===== src/rtl/multiplier_l2_pkg.sv =====
// Shared micro-op encoding plus the RV32M multiply operand/result helpers.
// Combinational only; no storage or handshake of its own.
package multiplier_l2_pkg;

  typedef enum logic [3:0] {
    OP_NOP    = 4'd0,
    OP_ADD    = 4'd1,
    OP_SUB    = 4'd2,
    OP_AND    = 4'd3,
    OP_OR     = 4'd4,
    OP_XOR    = 4'd5,
    OP_MUL    = 4'd8,
    OP_MULH   = 4'd9,
    OP_MULHSU = 4'd10,
    OP_MULHU  = 4'd11
  } rv_uop;

  function automatic logic op1_is_signed(rv_uop uop);
    return uop != OP_MULHU;
  endfunction

  function automatic logic op2_is_signed(rv_uop uop);
    return (uop == OP_MUL) || (uop == OP_MULH);
  endfunction

  function automatic logic [31:0] sel_result(rv_uop uop, logic [63:0] product);
    case (uop)
      OP_MUL:                       return product[31:0];
      OP_MULH, OP_MULHSU, OP_MULHU: return product[63:32];
      default:                      return 32'h0;
    endcase
  endfunction

endpackage


===== src/rtl/multiplier_l2_if.sv =====
// Issue-side (D->X) and writeback-side (X->W) valid/ready bundles.
// Transfer happens on any edge where val & rdy are both high.
interface multiplier_l2_dx_if #(parameter int p_seq_num_bits = 8);
  import multiplier_l2_pkg::*;

  logic                      val;
  logic                      rdy;
  logic [31:0]               pc;
  logic [p_seq_num_bits-1:0] seq_num;
  logic [31:0]               op1;
  logic [31:0]               op2;
  logic [4:0]                waddr;
  rv_uop                     uop;

  modport master (output val, pc, seq_num, op1, op2, waddr, uop, input rdy);
  modport slave  (input val, pc, seq_num, op1, op2, waddr, uop, output rdy);
endinterface

interface multiplier_l2_xw_if #(parameter int p_seq_num_bits = 8);
  logic                      val;
  logic                      rdy;
  logic [31:0]               pc;
  logic [p_seq_num_bits-1:0] seq_num;
  logic [4:0]                waddr;
  logic [31:0]               wdata;
  logic                      wen;

  modport master (output val, pc, seq_num, waddr, wdata, wen, input rdy);
  modport slave  (input val, pc, seq_num, waddr, wdata, wen, output rdy);
endinterface


===== src/rtl/multiplier_l2_mul_signext_33x33.sv =====
// Combinational 33x33 signed multiply with per-operand sign/zero extension.
// Returns the low 64 bits of the 66-bit product, which is all RV32M ever needs.
module mul_signext_33x33 (
  input  logic [31:0] i_op1,
  input  logic [31:0] i_op2,
  input  logic        i_op1_signed,
  input  logic        i_op2_signed,
  output logic [63:0] o_product
);

  logic [32:0]        w_a33;
  logic [32:0]        w_b33;
  logic signed [63:0] w_a;
  logic signed [63:0] w_b;

  assign w_a33 = {i_op1_signed & i_op1[31], i_op1};
  assign w_b33 = {i_op2_signed & i_op2[31], i_op2};

  // Bits [65:64] are never kept, so a 64-bit product of the sign-extended
  // 33-bit operands is bit-identical to the low 64 bits of the 66-bit one.
  assign w_a = {{31{w_a33[32]}}, w_a33};
  assign w_b = {{31{w_b33[32]}}, w_b33};

  assign o_product = w_a * w_b;

endmodule


===== src/rtl/multiplier_l2.sv =====
// Pipelined RV32M multiply unit: result on W p_stages-1 cycles after D transfer.
// Whole pipeline freezes while W holds a result that writeback refuses.
module multiplier_l2
  import multiplier_l2_pkg::*;
#(
  parameter int p_stages = 2
) (
  input  logic                clk,
  input  logic                rst,
  multiplier_l2_dx_if.slave   D,
  multiplier_l2_xw_if.master  W
);

  localparam int p_seq_num_bits = D.p_seq_num_bits;

  // Stage 0 payload is {op1, op2}; every later stage carries the product.
  typedef struct packed {
    logic                      val;
    logic [31:0]               pc;
    logic [p_seq_num_bits-1:0] seq_num;
    logic [4:0]                waddr;
    rv_uop                     uop;
    logic [63:0]               payload;
  } stage_t;

  logic        w_stall;
  logic [31:0] w_op1;
  logic [31:0] w_op2;
  logic [63:0] w_product;
  logic [63:0] w_last_product;
  stage_t      w_last;

  assign w_stall = W.val & ~W.rdy;
  assign D.rdy   = ~w_stall;

  for (genvar k = 0; k < p_stages; k++) begin : g_stage
    stage_t r_st;
    stage_t w_nxt;

    if (k == 0) begin : g_in
      always_comb begin
        w_nxt         = '0;
        w_nxt.val     = D.val & D.rdy;
        w_nxt.pc      = D.pc;
        w_nxt.seq_num = D.seq_num;
        w_nxt.waddr   = D.waddr;
        w_nxt.uop     = D.uop;
        w_nxt.payload = {D.op1, D.op2};
      end
    end else begin : g_fwd
      localparam bit FIRST_PRODUCT = (k == 1);
      always_comb begin
        w_nxt         = g_stage[k-1].r_st;
        w_nxt.payload = FIRST_PRODUCT ? w_product : g_stage[k-1].r_st.payload;
      end
    end

    always_ff @(posedge clk) begin
      if (rst) begin
        r_st.val <= 1'b0;
      end else if (!w_stall) begin
        r_st <= w_nxt;
      end
    end
  end

  assign {w_op1, w_op2} = g_stage[0].r_st.payload;

  mul_signext_33x33 u_mul (
    .i_op1        (w_op1),
    .i_op2        (w_op2),
    .i_op1_signed (op1_is_signed(g_stage[0].r_st.uop)),
    .i_op2_signed (op2_is_signed(g_stage[0].r_st.uop)),
    .o_product    (w_product)
  );

  // A single-stage pipe selects straight from the multiplier output.
  assign w_last         = g_stage[p_stages-1].r_st;
  assign w_last_product = (p_stages == 1) ? w_product : w_last.payload;

  assign W.val     = w_last.val;
  assign W.pc      = w_last.pc;
  assign W.seq_num = w_last.seq_num;
  assign W.waddr   = w_last.waddr;
  assign W.wdata   = sel_result(w_last.uop, w_last_product);
  assign W.wen     = 1'b1;

endmodule


===== src/flat_wrapper.sv =====
// flat-port wrapper written by rule: the top's interface ports become plain ports
module multiplier_l2_flat import multiplier_l2_pkg::*;
#(
  parameter int p_stages = 2
)
  (clk, rst, D_val, D_pc, D_seq_num, D_op1, D_op2, D_waddr, D_uop, D_rdy, W_val, W_pc, W_seq_num, W_waddr, W_wdata, W_wen, W_rdy);
  multiplier_l2_dx_if #(.p_seq_num_bits((8))) D_i ();
  multiplier_l2_xw_if #(.p_seq_num_bits((8))) W_i ();
  input  logic clk;
  input  logic rst;
  input wire logic [$bits(D_i.val)-1:0] D_val;
  input wire logic [$bits(D_i.pc)-1:0] D_pc;
  input wire logic [$bits(D_i.seq_num)-1:0] D_seq_num;
  input wire logic [$bits(D_i.op1)-1:0] D_op1;
  input wire logic [$bits(D_i.op2)-1:0] D_op2;
  input wire logic [$bits(D_i.waddr)-1:0] D_waddr;
  input wire logic [$bits(D_i.uop)-1:0] D_uop;
  output wire logic [$bits(D_i.rdy)-1:0] D_rdy;
  output wire logic [$bits(W_i.val)-1:0] W_val;
  output wire logic [$bits(W_i.pc)-1:0] W_pc;
  output wire logic [$bits(W_i.seq_num)-1:0] W_seq_num;
  output wire logic [$bits(W_i.waddr)-1:0] W_waddr;
  output wire logic [$bits(W_i.wdata)-1:0] W_wdata;
  output wire logic [$bits(W_i.wen)-1:0] W_wen;
  input wire logic [$bits(W_i.rdy)-1:0] W_rdy;
  assign D_i.val = D_val;
  assign D_i.pc = D_pc;
  assign D_i.seq_num = D_seq_num;
  assign D_i.op1 = D_op1;
  assign D_i.op2 = D_op2;
  assign D_i.waddr = D_waddr;
  assign D_i.uop = D_uop;
  assign D_rdy = D_i.rdy;
  assign W_val = W_i.val;
  assign W_pc = W_i.pc;
  assign W_seq_num = W_i.seq_num;
  assign W_waddr = W_i.waddr;
  assign W_wdata = W_i.wdata;
  assign W_wen = W_i.wen;
  assign W_i.rdy = W_rdy;
  multiplier_l2 #(.p_stages(p_stages)) u_core (.clk(clk), .rst(rst), .D(D_i), .W(W_i));
endmodule

===== config.mk =====
export PLATFORM = ihp-sg13g2
export DESIGN_NAME = multiplier_l2_flat
export DESIGN_NICKNAME = d
export VERILOG_FILES = /design/src/rtl/multiplier_l2_pkg.sv /design/src/rtl/multiplier_l2_if.sv /design/src/rtl/multiplier_l2_mul_signext_33x33.sv /design/src/rtl/multiplier_l2.sv /design/src/flat_wrapper.sv
export SDC_FILE = /design/constraint.sdc
export NUM_CORES = 2
export LEC_CHECK = 0
export BUFFER_PORTS_ARGS = -buffer_cell sg13g2_buf_2
export CAP_MARGIN = 40
export CORE_MARGIN = 20
export CORE_UTILIZATION = 50
export DETAILED_ROUTE_END_ITERATION = 10
export PLACE_DENSITY_LB_ADDON = 0.12
export SYNTH_ARGS = -nofsm -noshare
export SYNTH_HDL_FRONTEND = slang
export SYNTH_HIERARCHICAL = 1
export SYNTH_SLANG_ARGS = --single-unit

===== constraint.sdc =====
create_clock -name clk -period 7.7 [get_ports clk]
set_clock_uncertainty 0.05 [all_clocks]
set_input_delay 0.77 -clock clk [delete_from_list [all_inputs] [get_ports clk]]
set_output_delay 0.77 -clock clk [all_outputs]
set_load 0.01 [all_outputs]

==> results.toml <==
[run_status]
outcome = "finished, final reports clean"

[synthesis]
synth-xor-area-share = 0.2875
synth.area.top_cells = "xnor2_1 22%, nand2_1 11%, dfrbpq_1 9.7%"
yosysWarnings = 5
avgSynthCellArea_um2 = 11.59
yosys-mux-area-fraction = 0.04014
yosysTopAreaCell = "xnor2_1"
synth-seq-area-share = 0.09725
syn_area_um2 = 114900
synth-simple-area-share = 0.2677
yosys.area.top_type_share = 0.2207
synth_compound_area_frac = 0.1729
synth_commonest_cells = "1,746 x xnor2_1, 1,734 x nand2_1, 946 x o21ai_1"
synth_cell_types = 41
ys.flop_type = "dfrbpq_1"
synth_comb_area_leader = "XOR/XNOR gates"
ys_ff_latch = 228
syn_inst = 9908
post-synth-top-count-cell = "xnor2_1"

[finish]
drive_above_1_share = 0.04284
syn_to_final_growth_pct = -2.641
final_util = 0.4901
final_cells = 9969
final_nets = 10080
fillCellCount = 14400

[clock_network]
clock_sinks = 228
cts-root-buf = "buf_16"
cts_tree = "done"
htreeDepth = 3
clkSlewWorstSetupHoldPaths_ps = 30
holdBufCountCts = 0
cts_buffers = 38
clk_latency_ps = 300
clockBufferDepth = 3

[job]
max-cap-violations = 0

[floorplan]
die_x_um = 519.3
dieArea_um2 = 269700
start_util = 0.5034
io_pins = 197
die_height_um = 519.3
core_um2 = 228200
taps = 0
rows = 126

[worst_hold_path]
holdPathStages = 1
hold_class = "flop to flop"
worstHoldEndpoint = "u_core/W.pc[8]$_DFFE_PP_"
hold_path.startpoint = "u_core/g_stage[0].r_st[89]$_DFFE_PP_"

[route]
dr_wl_metal3_um = 122900
vias = 62350
ant_nets = 0
first_pass_iters = 5
via_per_inst = 6.254
wl_metal2_um = 132000
wl_um = 272100
drc = 0
wl_per_cell_um = 27.29
drt_iter0_markers = 3747
dr_wl_metal4_um = 16840

[setup_path]
arrival_ps = 7390
crit_slowest_cell = "dfrbpq_1"
rrSetupSlack_ps = 450
required_ps = 7830
r2r_cells = 44
worstSetupPathType = "flop to flop"
path_max_fanout = 8
timing.rr.end = "u_core/w_last_product[62]$_DFFE_PP_"
end_kind = "flop"
cpMostUsedCell = "xnor2_1"
crit_path_max_incr_delay_ps = 360
worstSetupStartpointType = "flop"
r2r_start = "u_core/g_stage[0].r_st[11]$_DFFE_PP_"

[global_routing]
track_usage = 0.1248
grt_max_degree = 9
antenna_found_initial = 7
overflow = 0
grt_pass1_vias = 57890
grt.metal2_usage = 0.2918
metal4_usage = 0.007964
grt_use_metal3 = 0.2074
grt_busiest_layer = "Metal2"
grt_pass1_wl_um = 401500

[placed_design]
dpl_worst_slack_ps = 243.1
port_buffers = 195
dp_hpwl_um = 235400
routabilityCongestion = 0.5342
dp.cells = 9884

[timing]
drv_fanout = 0
setup_viol = 0
fmax_mhz = 137.9
holdWs_ps = 261.9
hold_violations = 0
slew_violations = 0
finalCriticalPeriod_ps = 7253
slew_headroom = 0.7821
setup_ws_ps = 447.2
worstMarginPinSlew_ps = 546.4
fin_crit_sh = 0.9419
==> critical path, delay by kind of cell, from the launching register on <==
kind,cells,cell delay [ps]
multiplexers,1,110
AND/OR/NAND/NOR,6,940
flip-flops,1,360
AO/OA/AOI/OAI,16,2230
XOR/XNOR,12,2050
buffers and inverters,9,1400
==> through the flow <==
stage	setup TNS (ps)	cell area (µm²)
after floorplan	0	116500
after global placement	0	109500
after detailed placement	0	109500
after CTS	0	111400
after global routing	-12.24	111800
final	0	111800
==> final cells by class <==
cell class                      instances  area (µm²)  share of cell area
Antenna cell                            2       10.89          0.00009735
Clock buffer                           41        1860             0.01663
Clock inverter                          3       18.14           0.0001623
Inverter                              234        1276             0.01141
Multi-Input combinational cell       8301       88270              0.7894
Sequential cell                       228       11180             0.09998
Tie cell                              229        1662             0.01486
Timing Repair Buffer                  931        7548             0.06750
==> logic make-up (layout without fill, tap and decap cells) <==
family,Yosys count,in the layout
XOR/XNOR,2275,2275
flip-flops,228,228
AND/OR/NAND/NOR,3751,3751
buffers and inverters,1378,1209
AO/OA/AOI/OAI,2021,2021
other,1,231
multiplexers,254,254
==> worst max path at each step <==
| stage | startpoint | to | slack, ps | cells after the start |
|---|---|---|---|---|
| 2_1_floorplan | u_core/g_stage[0].r_st[44]$_DFFE_PP_ | u_core/w_last_product[62]$_DFFE_PP_ | 2020 | 48 |
| 4_1_cts | u_core/g_stage[0].r_st[10]$_DFFE_PP_ | u_core/w_last_product[62]$_DFFE_PP_ | 180 | 43 |
| 5_1_grt | u_core/g_stage[0].r_st[4]$_DFFE_PP_ | u_core/w_last_product[62]$_DFFE_PP_ | -10 | 47 |
| 3_3_place_gp | u_core/g_stage[0].r_st[10]$_DFFE_PP_ | u_core/w_last_product[62]$_DFFE_PP_ | 240 | 44 |
| 3_5_place_dp | u_core/g_stage[0].r_st[10]$_DFFE_PP_ | u_core/w_last_product[62]$_DFFE_PP_ | 240 | 43 |
| 6_report | u_core/g_stage[0].r_st[11]$_DFFE_PP_ | u_core/w_last_product[62]$_DFFE_PP_ | 450 | 44 |
==> cell usage in the layout, fill, tap and decap left out, types with 5 or more instances in the layout <==
cell / count
a21o_1: 228
a21oi_1: 575
a21oi_2: 13
a221oi_1: 45
a22oi_1: 211
and2_1: 263
and3_1: 39
and4_1: 17
buf_1: 600
buf_16: 41
buf_2: 311
buf_4: 11
buf_8: 9
dfrbpq_1: 222
dfrbpq_2: 6
inv_1: 235
mux2_1: 253
nand2_1: 1734
nand2_2: 15
nand2b_1: 186
nand3_1: 165
nand3b_1: 21
nand4_1: 184
nor2_1: 619
nor2b_1: 121
nor3_1: 63
nor3_2: 5
nor4_1: 10
o21ai_1: 946
or2_1: 245
or3_1: 39
or4_1: 15
tiehi: 229
xnor2_1: 1746
xor2_1: 529
==> metal layers <==
layer	vias to the layer above	share of wire
Metal2	28310	0.49
Metal4	36	0.062
Metal5	-	0.0010
Metal1	31990	-
Metal3	2007	0.45
==> registers in the layout, indices dropped and copies added, names as in the netlist <==
register,count
u_core/g_stage.r_st,118
u_core/w_last_product,64
u_core/W.pc,32
u_core/W.seq_num,8
u_core/W.waddr,5
u_core/W.val,1
==> repair_timing <==
action	in CTS	in global routing
setup endpoints to repair	0	8
setup buffers	0	39
gates resized for setup	0	45
Power is left out: the tool's default activity adds up to more than one toggle a clock period on the data nets, which glitch-free logic cannot reach.
